==> config.mk <==
export PLATFORM = asap7
export DESIGN_NAME = m68k_bus_sequencer
export DESIGN_NICKNAME = d
export VERILOG_FILES = /design/src/rtl/m68k_bus_sequencer.sv
export SDC_FILE = /design/constraint.sdc
export NUM_CORES = 1
export LEC_CHECK = 0
export BUFFER_PORTS_ARGS = -buffer_cell BUFx2_ASAP7_75t_R
export CAP_MARGIN = 5
export CORE_AREA = 1 1 12.9 13.1
export CORNER = BC
export DETAILED_ROUTE_END_ITERATION = 7
export DIE_AREA = 0 0 13.9 14.1
export GPL_TIMING_DRIVEN = 0
export PLACE_DENSITY_LB_ADDON = 0.3
export SYNTH_ARGS = -nofsm -noshare
export SYNTH_HDL_FRONTEND = slang
export SYNTH_SLANG_ARGS = --single-unit
==> constraint.sdc <==
# times in ps, capacitances in fF
create_clock -name clk_sys -period 178 [get_ports clk_sys]
set_clock_uncertainty 15 [all_clocks]
set_input_delay 26.7 -clock clk_sys [delete_from_list [all_inputs] [get_ports clk_sys]]
set_output_delay 26.7 -clock clk_sys [all_outputs]
set_load 2 [all_outputs]
==> src/rtl/m68k_bus_sequencer.sv <==
// 68000 asynchronous bus sequencer: strobe sync, region decode, wait states, DTACK/BERR.
// Define M68K_BUS_WATCHDOG_EN to end unmapped or stalled cycles with BERR.
module m68k_bus_sequencer #(
    parameter int WAIT_ROM = 2,
    parameter int WAIT_RAM = 0,
    parameter int TIMEOUT  = 255
) (
    input  logic        clk_sys,
    input  logic        rst,
    input  logic        as_n,
    input  logic        uds_n,
    input  logic        lds_n,
    input  logic        rw,
    input  logic [23:0] addr,
    input  logic        dev_ready,
    output logic        dtack_n,
    output logic        berr_n,
    output logic [1:0]  dev_sel,
    output logic        dev_req,
    output logic        dev_we,
    output logic [1:0]  dev_be,
    output logic [22:0] dev_addr,
    output logic        data_oe
);
    typedef enum logic [2:0] {S_IDLE, S_DECODE, S_WAIT, S_ACK, S_ERR} state_t;

    localparam logic [1:0] SEL_NONE = 2'd0;
    localparam logic [1:0] SEL_ROM  = 2'd1;
    localparam logic [1:0] SEL_RAM  = 2'd2;
    localparam logic [1:0] SEL_IO   = 2'd3;
    localparam logic [7:0] WAIT_ROM_L = 8'(WAIT_ROM);
    localparam logic [7:0] WAIT_RAM_L = 8'(WAIT_RAM);
`ifdef M68K_BUS_WATCHDOG_EN
    localparam bit WD_EN = 1'b1;
`else
    localparam bit WD_EN = 1'b0;
`endif

    function automatic logic [1:0] region(input logic [3:0] hi);
        case (hi)
            4'h0:    return SEL_ROM;
            4'h1:    return SEL_RAM;
            4'hF:    return SEL_IO;
            default: return SEL_NONE;
        endcase
    endfunction

    state_t      state_q, state_d;
    logic [3:0]  sync1_q, sync2_q;   // {as_n, uds_n, lds_n, rw}
    logic [1:0]  vld_q;
    logic        as_prev_q;
    logic        armed_q, armed_d;
    logic [22:0] addr_q, addr_d;
    logic [7:0]  wait_q, wait_d;
    logic [1:0]  dev_sel_q, dev_sel_d;
    logic        dev_we_q, dev_we_d;
    logic [1:0]  dev_be_q, dev_be_d;
    logic [22:0] dev_addr_q, dev_addr_d;
    logic        dev_req_q, dev_req_d;
    logic        dtack_n_q, dtack_n_d;
    logic        data_oe_q, data_oe_d;
    logic        timeout;
    logic        unused_a0;

    wire as_s   = sync2_q[3];
    wire uds_s  = sync2_q[2];
    wire lds_s  = sync2_q[1];
    wire rw_s   = sync2_q[0];
    wire as_vld = vld_q[1];
    wire as_edge = !as_s && as_prev_q;

    assign unused_a0 = addr[0];

`ifdef M68K_BUS_WATCHDOG_EN
    localparam logic [7:0] TMO_LIM = 8'(TIMEOUT - 1);
    logic [7:0] tmo_q, tmo_d;
    logic       berr_n_q, berr_n_d;

    // Counts cycles since DECODE (zero while IDLE), saturating at all-ones.
    always_comb begin
        tmo_d = tmo_q;
        if (state_q == S_IDLE)
            tmo_d = 8'd0;
        else if (tmo_q != 8'hFF)
            tmo_d = tmo_q + 8'd1;
        berr_n_d = (state_d != S_ERR);
    end

    always_ff @(posedge clk_sys) begin
        if (rst) begin
            tmo_q    <= 8'd0;
            berr_n_q <= 1'b1;
        end else begin
            tmo_q    <= tmo_d;
            berr_n_q <= berr_n_d;
        end
    end

    assign timeout = (tmo_q >= TMO_LIM);
    assign berr_n  = berr_n_q;
`else
    assign timeout = 1'b0;
    assign berr_n  = 1'b1;
`endif

    always_comb begin
        state_d    = state_q;
        armed_d    = armed_q;
        addr_d     = as_edge ? addr[23:1] : addr_q;
        wait_d     = wait_q;
        dev_sel_d  = dev_sel_q;
        dev_we_d   = dev_we_q;
        dev_be_d   = dev_be_q;
        dev_addr_d = dev_addr_q;
        dev_req_d  = 1'b0;
        // A new cycle is only accepted after AS has been seen high since the last one.
        if (as_vld && as_s)
            armed_d = 1'b1;
        case (state_q)
            S_IDLE: begin
                if (armed_q && !as_s && (rw_s || !uds_s || !lds_s)) begin
                    state_d    = S_DECODE;
                    armed_d    = 1'b0;
                    dev_sel_d  = region(addr_d[22:19]);
                    dev_we_d   = !rw_s;
                    dev_be_d   = {!uds_s, !lds_s};
                    dev_addr_d = addr_d;
                    dev_req_d  = (dev_sel_d != SEL_NONE);
                end
            end
            S_DECODE: begin
                wait_d = (dev_sel_q == SEL_ROM) ? WAIT_ROM_L : WAIT_RAM_L;
                if (as_s)
                    state_d = S_IDLE;
                else if (dev_sel_q == SEL_NONE)
                    state_d = WD_EN ? S_ERR : S_ACK;
                else if (dev_sel_q == SEL_IO || wait_d != 8'd0)
                    state_d = S_WAIT;
                else
                    state_d = S_ACK;
            end
            S_WAIT: begin
                if (dev_sel_q != SEL_IO)
                    wait_d = wait_q - 8'd1;
                if (as_s)
                    state_d = S_IDLE;
                else if ((dev_sel_q == SEL_IO) ? dev_ready : (wait_d == 8'd0))
                    state_d = S_ACK;
                else if (timeout)
                    state_d = S_ERR;
            end
            S_ACK, S_ERR: begin
                if (as_s)
                    state_d = S_IDLE;
            end
            default: state_d = S_IDLE;
        endcase
        if (state_d == S_IDLE) begin
            dev_sel_d  = SEL_NONE;
            dev_we_d   = 1'b0;
            dev_be_d   = 2'b00;
            dev_addr_d = 23'd0;
        end
        dtack_n_d = (state_d != S_ACK);
        data_oe_d = (state_d == S_ACK) && !dev_we_d && (dev_sel_d != SEL_NONE);
    end

    always_ff @(posedge clk_sys) begin
        if (rst) begin
            sync1_q    <= 4'b1111;
            sync2_q    <= 4'b1111;
            vld_q      <= 2'b00;
            as_prev_q  <= 1'b1;
            armed_q    <= 1'b0;
            addr_q     <= 23'd0;
            state_q    <= S_IDLE;
            wait_q     <= 8'd0;
            dev_sel_q  <= SEL_NONE;
            dev_we_q   <= 1'b0;
            dev_be_q   <= 2'b00;
            dev_addr_q <= 23'd0;
            dev_req_q  <= 1'b0;
            dtack_n_q  <= 1'b1;
            data_oe_q  <= 1'b0;
        end else begin
            sync1_q    <= {as_n, uds_n, lds_n, rw};
            sync2_q    <= sync1_q;
            vld_q      <= {vld_q[0], 1'b1};
            as_prev_q  <= as_s;
            armed_q    <= armed_d;
            addr_q     <= addr_d;
            state_q    <= state_d;
            wait_q     <= wait_d;
            dev_sel_q  <= dev_sel_d;
            dev_we_q   <= dev_we_d;
            dev_be_q   <= dev_be_d;
            dev_addr_q <= dev_addr_d;
            dev_req_q  <= dev_req_d;
            dtack_n_q  <= dtack_n_d;
            data_oe_q  <= data_oe_d;
        end
    end

    assign dtack_n  = dtack_n_q;
    assign dev_sel  = dev_sel_q;
    assign dev_req  = dev_req_q;
    assign dev_we   = dev_we_q;
    assign dev_be   = dev_be_q;
    assign dev_addr = dev_addr_q;
    assign data_oe  = data_oe_q;

endmodule

* Word level (Yosys, flattened, before mapping) *
Index checks and enable logic that the tools add are counted.

storage, ports and cells
  bits in writable memories = 0
  memory bits (read-only) = 0
  bits in latches = 0
  input port bits = 31
  memories = 0
  register bits = 77
  output and inout bits = 32

cells by class
  divide/modulo/power cells = 0
  reduce and logical (&&, ||, !) cells = 27
  multiply operators = 0
  eq/ne operators = 11
  order comparisons = 0
  bitwise gates (word level) = 2
  mux-type cells = 27
  add/subtract/negate cells = 1
  shift operators = 0

operator list
  operator                                               count
  2-to-1 mux 23 bit                                      1
  2-to-1 mux 8 bit                                       2
  case mux 8 bit (2 select lines)                        1
  2-to-1 mux 2 bit                                       7
  2-to-1 mux 3 bit                                       4
  case mux 3 bit (4 select lines)                        1
  2-to-1 mux 1 bit                                       10
  equality test 3 x 2 -> 1 bit, second input constant    3
  logical NOT 8 bit                                      1
  nonzero test 8 bit                                     1
  subtractor 8 x 1 -> 8 bit, second input constant       1
  logical AND 1 bit                                      6
  logical NOT 3 bit                                      2
  case mux 2 bit (3 select lines)                        1
  nonzero test 2 bit                                     3
  logical NOT 1 bit                                      5
  equality test 4 x 1 -> 1 bit, second input constant    1
  equality test 4 bit, second input constant             1
  logical NOT 4 bit                                      1
  OR reduction 2 bit                                     2
  equality test 3 x 1 -> 1 bit, second input constant    1
  equality test 3 bit, second input constant             1
  logical OR 1 bit                                       3
  inequality test 3 x 2 -> 1 bit, second input constant  1
  7 further kinds                                        8

* Depth between registers and ports, before layout *
Gate-level depths: netlist (run 1).

  word-level depth = 13
  mapped depth = 7
  mapped depth without buffers = 6

* Worst setup path after synthesis (run 1) *
No wires, ideal clock.

  path kind = register to register
  start = reg as_prev_q
  end = reg data_oe_q (netlist: data_oe)
  period minus slack after synthesis = 196.5 ps
  library setup time = 15.2 ps
  cell stages (with the launch flop) = 7
  data required time = 147.8 ps
  arrival time = 166.3 ps
  setup slack = -18.5 ps
  path through = DFFHQNx1 -> INVx2 -> AND3x1 -> OA222x2 -> OR3x1 -> OA21x2 -> OA211x2

between the ends
  longest elaborated chain between the ends = 11
  elaborated cells on any way between the ends = 13
  those cells by class = 2 x eq/ne; 7 x mux; 4 x reduce/logical

RTL lines
  item                                               line  RTL
  from (decl)                                        51    logic as_prev_q;
  from (signal assigned)                             189   as_prev_q <= as_s;
  logical AND 1 bit (*)                              70    wire as_edge = !as_s && as_prev_q;
  2-to-1 mux 23 bit (*)                              109   addr_d = as_edge ? addr[23:1] : addr_q;
  equality test 4 bit, or another cell as far along  40    case (hi)
  case mux 2 bit (3 select lines) (*)                40
  2-to-1 mux 2 bit (*)                               121   if (armed_q && !as_s && (rw_s || !uds_s || !lds_s)) begin
  2-to-1 mux 2 bit (*)                               119   case (state_q)
  2-to-1 mux 2 bit (*)                               121
  2-to-1 mux 2 bit (*)                               119
  2-to-1 mux 2 bit (*)                               158   if (state_d == S_IDLE) begin
  nonzero test 2 bit (*)                             165   data_oe_d = (state_d == S_ACK) && !dev_we_d && (dev_sel_d != SEL_NONE);
  logical AND 1 bit (*)                              165
  to (signal assigned)                               200   data_oe_q <= data_oe_d;
  to (decl)                                          61    logic data_oe_q, data_oe_d;

Mark *: on every way between the ends. The rest lies on a longest branch, timed or not. The select of a mux whose other input is x is not followed.
A chain may end at the register's enable or synchronous reset.

* Worst setup path after layout (run 1) *
  start = reg sync2_q[2]
  end = reg dev_addr_q[11] (netlist: dev_addr[11])

between the ends
  longest elaborated chain between the ends = 8
  elaborated cells on any way between the ends = 9
  those cells by class = 2 x mux; 7 x reduce/logical

RTL lines
  item                               line  RTL
  from (decl)                        49    logic [3:0] sync1_q, sync2_q;
  from (signal assigned)             187   sync2_q <= sync1_q;
  logical NOT 1 bit (*)              121
  logical OR 1 bit (*) (2 in a row)  121
  logical AND 1 bit (*)              121
  2-to-1 mux 3 bit                   121
  case mux 3 bit (4 select lines)    119
  logical NOT 3 bit                  158
  OR reduction 2 bit (no line)       --
  to (signal assigned)               197   dev_addr_q <= dev_addr_d;
  to (decl)                          58    logic [22:0] dev_addr_q, dev_addr_d;

Mark *: on every way between the ends. The rest lies on a longest branch, timed or not.

==> impl_metrics.csv, run 1 <==
group,metric,value,unit
synthesis,synth_nets,399,
detailed_routing,wirelength,1020,um
detailed_routing,wl_per_cell,1.73,um
synthesis,synthCells,368,
detailed_routing,firstDrtPassIters,4,
clock_tree,cts.sinks,77,
timing,maxSlewViolCount,0,
grt,grt_pass1_vias,3376,
worst_setup_path,cp-end-kind,"flip-flop",
grt,use_m3,12.3,%
grt,gr-total-overflow,0,
detailed_routing,wl_m2,416,um
worst_setup_path,worstPathMaxFanout,7,
synthesis,synth_common_cells,"DFFHQNx1 (77), INVx1 (45), NAND2x1 (36)",
clock_tree,clk_latency,47,ps
placement,pre_cts_ws,-24.3,ps
grt,use_m2,14.3,%
synthesis,ys_ff_latch,77,
clock_tree,cts_tree,"done",
synthesis,syn_avg_cell_area,0.132,um^2
worst_setup_path,r2r_cells,7,
worst_setup_path,crit_type,"flip-flop to flip-flop",
grt,grt_pass1_wl,1580,um
timing,worst_pin_slew,40.7,ps
grt,grt_util_m4,2.63,%
timing,setup_viol,36,
status,violations,"negative setup slack",
worst_setup_path,r2r-start,"sync2_q[2]",
worst_setup_path,r2r_end,"dev_addr[11]",
min_path,hold_depth,4,
grt,grt_use_total,6.38,%
detailed_routing,wl_m3,485,um
worst_setup_path,crit_required,209,ps
synthesis,async_reset_ff_share,0,%
synthesis,synth-main-ff-cell,"DFFHQNx1",
finish,fin_area,64.4,um^2
timing,fin_crit_sh,108,%
synthesis,yosysMostFrequentCell,"DFFHQNx1",
finish,final_nets,529,
placement,placed_cells,515,
detailed_routing,vias,3595,
detailed_routing,drt_iter0_drc,64,
finish,drive_gt1_share,47.6,%
synthesis,syn_area,48.5,um^2
timing,relSlewSlack,87.3,%
clock_tree,clk_pin_slew_worst_paths,18,ps
timing,finalHoldViolations,0,
finish,final_core_util,45.8,%
timing,grt_setup_unrepaired,"yes",
synthesis,synth_top_area_share,46.3,%
clock_tree,htreeDepth,3,
timing,fmax,5.20,GHz
finish,num_antenna_cells,0,
worst_setup_path,critPathLaunchType,"flip-flop",
min_path,hold_path_class,"input pin to flip-flop",
worst_setup_path,cp.arrival,223,ps
synthesis,synth_cell_types,31,
finish,post_layout_nonfiller_instances,590,
synthesis,synth_top_area_cell,"DFFHQNx1",
floorplanning,core_area,140,um^2
floorplanning,fp.dieW,13.9,um
clock_tree,cts_buffer_depth,2,
synthesis,seq_area_frac_synth,46.3,%
grt,busiest_layer,"M2",
min_path,worstHoldEndpoint,"addr_q[22]",
floorplanning,start_util,34.5,%
floorplanning,die_y,14.1,um
flow_run,timing.max_cap.violations,0,
placement,hpwl,695,um
finish,area_delta_synth_final,32.9,%
placement,dpl-instance-area,56.1,um^2
detailed_routing,wl_m4,85,um
detailed_routing,vias_per_cell,6.09,
power_and_ir_drop,vdd_drop_max,7830,uV
power_and_ir_drop,p_leak,0.0467,uW
floorplanning,rows,44,
worst_setup_path,reg2reg_slack,-14,ps
detailed_routing,ant_nets,0,
status,status,"complete, but fails checks",
min_path,hp-start,"addr[23]",
floorplanning,num_io_pins,63,
floorplanning,die-area,196,um^2
timing,setup_ws,-14.3,ps
synthesis,synth_area_leaders,"DFFHQNx1 (46%), OA211x2 (7.2%), NAND2x1 (6.5%)",
placement,io_buffers,59,
power_and_ir_drop,power_density,21700,nW/um^2
timing,min_period,192,ps
synthesis,ys_warn_count,1,
clock_tree,root_buffer,"BUFx4",
clock_tree,cts_buffers,9,
placement,place_congestion,0.546,
grt,grt_max_degree,13,
detailed_routing,post-route-drc-count,0,
## repair_timing
item,in CTS,in global routing
endpoints found under the setup margin,46,42
endpoints found under the hold margin,26,0
resized for setup,17,18
hold buffers,34,0
pin swaps,2,11
gates cloned,1,5
setup buffers,9,11
## cells by family after synthesis
group,Yosys count,synth area share [%]
compound gates,90,19.9
other cells,1,0.0903
simple gates,127,23.9
flops,77,46.3
buf+inv,72,9.42
xor+xnor,1,0.331
## through the flow
stage          hold WS [ps]  setup TNS (ps)  power [uW]
5_1_grt               0.622            -522        1430
3_5_place_dp           15.6            -686         801
4_1_cts                1.11            -327        1400
2_1_floorplan          15.4            -274         777
3_3_place_gp           15.6            -649         800
6_report               2.93            -381        1400
## state kept, by name, summed over array words and instances, names as in the netlist
name and cells:
data_oe 1, dev_we 1, vld_q 2, state_q 3
dev_sel 2, dev_be 2, dev_addr 23, as_prev_q 1
sync2_q 4, armed_q 1, dtack_n 1, sync1_q 4
wait_q 8, addr_q 23, dev_req 1
## critical path, cell delays in order (launching register included)
cell and delay (ps):
DFFHQNx1 41, NOR2x1 11, AO21x2 21, OR3x1 24, BUFx6f 19, BUFx12f 15, AO21x1 15, OA211x2 26
## cell usage in the layout (no fill, tap or decap), drive strengths merged
| cell | netlist | final |
|---|---|---|
| AO21 | 32 | 32 |
| AND5 | 2 | 2 |
| AOI211 | 1 | 1 |
| OAI21 | 5 | 5 |
| BUF | 25 | 158 |
| INV | 47 | 47 |
| DFFHQN | 77 | 77 |
| AO22 | 2 | 2 |
| AOI21 | 5 | 5 |
| OR3 | 22 | 22 |
| OA222 | 1 | 1 |
| AND4 | 9 | 9 |
| OA22 | 2 | 2 |
| NAND2 | 37 | 37 |
| NOR3 | 3 | 3 |
| OA211 | 30 | 30 |
| XOR2 | 1 | 1 |
| NOR2 | 5 | 5 |
| AND2 | 14 | 15 |
| AND3 | 29 | 29 |
| TIEHI | 1 | 1 |
| OR2 | 6 | 6 |
| OA21 | 11 | 11 |
| OAI22 | 1 | 1 |
## how the worst max path moves through the flow
stage / from / to / slack (ps) / cells after the start
floorplan: as_prev_q / data_oe / -14 / 6
global placement: as_prev_q / data_oe / -24 / 6
detailed placement: as_prev_q / data_oe / -24 / 6
CTS: sync2_q[1] / dev_addr[15] / -14 / 7
global route: sync2_q[2] / data_oe / -18 / 7
finish: sync2_q[2] / dev_addr[11] / -14 / 7
## layer usage
metal	share of wire, %	vias to the layer above
M7	0	-
M6	0	0
M5	2.9	0
M2	41	1880
M3	48	179
M4	8.3	36
M1	-	1500
## cell type report
cell class              count  area (um^2)
fillers                   707         76.1
flip-flops and latches     77         22.5
multi-input cells         219         22.1
repair buffers            118         9.39
plain buffers              25         3.12
well taps                  88         2.57
clock buffers              15         2.49
inverters                  47         2.17
tie cells                   1       0.0437
## power by group
part	switching (uW)	internal (uW)
clock	226	372
sequential	7.59	666
combinational	58.6	68.7
Power figures use the tool's default switching activity.
==> inputs of run 2 (changes only) <==
Settings changed: PLACE_DENSITY set to 0.6, PLACE_DENSITY_LB_ADDON 0.3 to not set.
==> impl_metrics.csv, run 2 (synthesis gave the netlist of run 1 again) <==
group,metric,value,unit
clock_tree,cts_buffers,9,
placement,io_buffers,59,
clock_tree,cts_tree,"done",
worst_setup_path,cp.arrival,224,ps
finish,final_cell_mix,"BUFx2 (104), DFFHQNx1 (75), INVx1 (44)",
worst_setup_path,cpPeakStageDelay,51,ps
timing,setup_ws,-14.4,ps
worst_setup_path,cp-end-kind,"flip-flop",
grt,grt_pass1_wl,1600,um
placement,pre_cts_ws,-24.2,ps
worst_setup_path,critPathLaunchType,"flip-flop",
clock_tree,clk_latency,47,ps
clock_tree,htreeDepth,3,
floorplanning,num_io_pins,63,
grt,grt_use_total,6.44,%
clock_tree,clk_pin_slew_worst_paths,18,ps
clock_tree,cts.sinks,77,
finish,fin_area,63.8,um^2
detailed_routing,wl_per_cell,1.70,um
grt,grt_max_degree,14,
timing,setup_viol,29,
detailed_routing,vias,3571,
status,violations,"negative setup slack",
floorplanning,start_util,34.5,%
timing,maxSlewViolCount,0,
power_and_ir_drop,p_leak,0.0451,uW
finish,final_common_cell,"BUFx2",
finish,final_core_util,45.4,%
floorplanning,rows,44,
detailed_routing,ant_nets,0,
floorplanning,core_area,140,um^2
timing,grt_setup_unrepaired,"yes",
finish,final_nets,524,
finish,area_delta_synth_final,31.6,%
status,status,"complete, but fails checks",
timing,worst_pin_slew,39.0,ps
timing,fin_crit_sh,108,%
clock_tree,root_buffer,"BUFx4",
worst_setup_path,crit_type,"flip-flop to flip-flop",
worst_setup_path,crit_chain,"BUFx3, OA211x2, OA222x2, OR3x1, OA21x2, OA211x2",
worst_setup_path,crit_required,209,ps
timing,relSlewSlack,87.8,%
placement,place_congestion,0.535,
floorplanning,die-area,196,um^2
detailed_routing,firstDrtPassIters,4,
min_path,hold_path_class,"input pin to flip-flop",
power_and_ir_drop,power,1420,uW
worst_setup_path,cp_slowest_cell,"DFFHQNx2",
detailed_routing,wl_m2,431,um
detailed_routing,drt_iter0_drc,63,
grt,gr-total-overflow,0,
detailed_routing,post-route-drc-count,0,
detailed_routing,vias_per_cell,6.09,
worst_setup_path,critPathMostFrequentCell,"OA211x2",
detailed_routing,wl_m3,451,um
finish,drive_gt1_share,47.0,%
timing,fmax,5.20,GHz
power_and_ir_drop,vdd_drop_max,7940,uV
placement,dpl-instance-area,56.1,um^2
detailed_routing,wl_m4,72,um
grt,grt_pass1_vias,3409,
flow_run,timing.max_cap.violations,0,
floorplanning,fp.dieW,13.9,um
floorplanning,die_y,14.1,um
clock_tree,cts_buffer_depth,2,
detailed_routing,wirelength,994,um
power_and_ir_drop,power_density,22200,nW/um^2
placement,hpwl,687,um
timing,min_period,192,ps
finish,num_antenna_cells,0,
worst_setup_path,worstPathMaxFanout,4,
timing,finalHoldViolations,0,
-- run 2: path summary, 6_finish.rpt --
path / startpoint / to / slack [ps] / cells past startpoint
hold / removal: addr[22] / addr_q[21] / 3 / 4
hold reg to reg: sync1_q[1] / sync2_q[1] / 16 / 1
setup reg to reg: as_prev_q / data_oe / -14 / 6
setup / recovery: as_prev_q / data_oe / -14 / 6
-- run 2: critical path, delay by kind of cell (launching register included) --
kind / cells / cell delay, ps
compound gates: 4 / 83
buf+inv: 1 / 20
flops: 1 / 51
simple gates: 1 / 21
-- run 2: where the power goes --
part / total [uW] / switching (uW) / internal [uW]
clock network: 619 / 242 / 377
logic: 127 / 58.3 / 68.5
registers: 673 / 7.61 / 666
total: 1420 / 308 / 1110
-- run 2: repair_timing --
action / in CTS / in global routing
gates resized for setup: 22 / 4
hold endpoints to repair: 26 / 1
pin swaps: 4 / 12
gates cloned: 3 / 1
setup buffers: 12 / 4
hold buffers: 34 / 1
setup endpoints to repair: 45 / 46
-- run 2: routing by layer --
layer | GRT usage, % | part of all wire [%]
M2 | 14.3 | 43
M3 | 12.3 | 45
M4 | 2.45 | 7.2
M5 | 2.42 | 3.8
M6 | 0 | 0
M7 | 0 | 0
-- run 2: final cells by class --
type	instances	area (um^2)
fill	748	76.7
sequential	77	22.5
multi-input combinational	219	22.2
timing repair buffer	113	8.73
buffer	25	2.96
tap	88	2.57
clock buffer	15	2.49
inverter	47	2.14
clock inverter	1	0.117
tie	1	0.0437
-- run 2: through the flow --
step	TNS [ps]	instances	hold slack, ps
3_3_place_gp	-662	515	15.6
6_report	-298	586	3.16
5_1_grt	-430	586	0.314
3_5_place_dp	-684	515	15.7
4_1_cts	-305	580	0.304
2_1_floorplan	-274	368	15.4
==> inputs of run 3 (changes only) <==
Settings changed: BUFFER_PORTS_ARGS -buffer_cell BUFx2_ASAP7_75t_R to not set, CORE_AREA 1 1 12.9 13.1 to 2 2 13.9 14.1, DIE_AREA 0 0 13.9 14.1 to 0 0 15.9 16.1, DONT_BUFFER_PORTS set to 1, PLACE_DENSITY 0.6 to 0.56.
==> impl_metrics.csv, run 3 (synthesis gave the netlist of run 1 again) <==
group,metric,value,unit
placement,placed_cells,456,
timing,maxSlewViolCount,0,
worst_setup_path,worstPathMaxFanout,6,
timing,grt_setup_unrepaired,"yes",
worst_setup_path,reg2reg_slack,-16,ps
power_and_ir_drop,p_leak,0.0445,uW
status,status,"complete, but fails checks",
timing,fmax,5.17,GHz
finish,final_nets,498,
placement,pre_cts_ws,-25.2,ps
finish,seqCellArea,22.5,um^2
power_and_ir_drop,vdd_drop_max,6680,uV
grt,grt_pass1_wl,1680,um
grt,grt_pass1_vias,3239,
timing,relSlewSlack,87.4,%
floorplanning,fp.dieW,15.9,um
finish,drive_gt1_share,43.9,%
floorplanning,core_area,140,um^2
timing,fin_crit_sh,109,%
finish,final_common_cell,"DFFHQNx1",
worst_setup_path,crit_required,210,ps
clock_tree,root_buffer,"BUFx4",
detailed_routing,wirelength,1110,um
detailed_routing,drt_iter0_drc,89,
floorplanning,die_y,16.1,um
power_and_ir_drop,power_density,21900,nW/um^2
finish,final_cell_mix,"DFFHQNx1 (75), BUFx2 (74), INVx1 (44)",
power_and_ir_drop,combPwrFrac,9.2,%
finish,post_layout_nonfiller_instances,559,
clock_tree,cts_tree,"done",
status,violations,"negative setup slack",
placement,io_buffers,0,
grt,gr-total-overflow,0,
timing,min_period,194,ps
worst_setup_path,critPathLaunchType,"flip-flop",
flow_run,timing.max_cap.violations,0,
detailed_routing,post-route-drc-count,0,
floorplanning,rows,44,
timing,worst_pin_slew,40.3,ps
timing,setup_viol,29,
clock_tree,cts.sinks,77,
detailed_routing,ant_nets,0,
detailed_routing,vias_per_cell,6.31,
clock_tree,cts_buffer_depth,2,
detailed_routing,wl_per_cell,1.99,um
grt,grt_max_degree,13,
clock_tree,clk_latency,47,ps
detailed_routing,firstDrtPassIters,4,
power_and_ir_drop,p_int,1060,uW
worst_setup_path,cp.arrival,225,ps
floorplanning,num_io_pins,63,
placement,hpwl,741,um
finish,nFillCells,676,
timing,whs,2.35,ps
finish,final_core_util,44.1,%
worst_setup_path,cp-end-kind,"flip-flop",
power_and_ir_drop,p_sw,298,uW
placement,place_congestion,0.549,
power_and_ir_drop,seqPwrFrac,49.7,%
grt,grt_use_total,5.22,%
clock_tree,htreeDepth,3,
floorplanning,die-area,256,um^2
timing,finalHoldViolations,0,
detailed_routing,vias,3525,
timing,tns,-359,ps
timing,setup_ws,-15.6,ps
floorplanning,start_util,34.5,%
worst_setup_path,crit_type,"flip-flop to flip-flop",
power_and_ir_drop,swShare,22.0,%
power_and_ir_drop,p_clk_share,41.1,%
clock_tree,cts_buffers,9,
finish,num_antenna_cells,0,
finish,area_delta_synth_final,27.9,%
clock_tree,clk_pin_slew_worst_paths,18,ps
finish,multi_input_area,22.4,um^2
min_path,hold_path_class,"input pin to flip-flop",
-- run 3: cell count changes in the layout (fill, tap and decap cells not counted) --
cell / before / now
BUFx2: 104 / 74
BUFx4f: 5 / 2
INVx6: 1 / 0
BUFx3: 17 / 18
AND2x2: 13 / 11
AND2x4: 2 / 4
INVx4: 1 / 2
INVx2: 1 / 2
BUFx12: 2 / 1
BUFx6f: 12 / 17
-- run 3: final timing paths --
kind	from	endpoint	cells after the start
worst min register to register	sync1_q[1]	sync2_q[1]	1
worst max register to register	as_prev_q	data_oe	6
worst min-delay path	rst	wait_q[5]	4
worst max-delay path	as_prev_q	data_oe	6
-- run 3: timing repair --
action / CTS / global route
resized for setup: 17 / 19
hold endpoints to repair: 31 / 2
setup buffers: 7 / 11
hold buffers: 62 / 2
gates cloned: 2 / 4
pin swaps: 1 / 23
endpoints found under the setup margin: 46 / 50
-- run 3: metal layers --
metal	global-route usage, %	routed length, um	vias to the layer above
M3	9.54	506	150
M4	2.81	111	31
M2	11.5	460	1906
M6	0	0	0
M5	1.79	34	0
M7	0	0	-
M1	-	-	1438
-- run 3: power groups by stage --
stage | Clock (uW) | Combinational, uW | Sequential, uW
3_5_place_dp | 0 | 88.1 | 698
2_1_floorplan | 0 | 79.4 | 697
3_3_place_gp | 0 | 87.3 | 698
5_1_grt | 585 | 130 | 674
6_report | 557 | 124 | 674
4_1_cts | 564 | 120 | 674
-- run 3: through the flow --
stage          total power [uW]  instance area [um^2]
2_1_floorplan               777                  49.2
3_3_place_gp                785                  51.8
3_5_place_dp                786                  51.8
4_1_cts                    1360                  59.9
5_1_grt                    1390                  62.0
6_report                   1360                  62.0
-- run 3: layout make-up --
cell class | count | area share [%]
flip-flops and latches | 77 | 36.3
multi-input cells | 219 | 36.1
repair buffers | 86 | 11.1
plain buffers | 25 | 5.15
well taps | 88 | 4.14
clock buffers | 14 | 3.51
inverters | 47 | 3.48
clock inverters | 1 | 0.118
repair inverters | 1 | 0.0941
tie cells | 1 | 0.0706
-- run 3: worst max-delay path: stages, from the launching register on --
cell and delay, ps:
DFFHQNx2 56, BUFx3 20, OA21x2 21, OA222x2 22
OR3x1 20, OA21x2 14, OA211x2 22
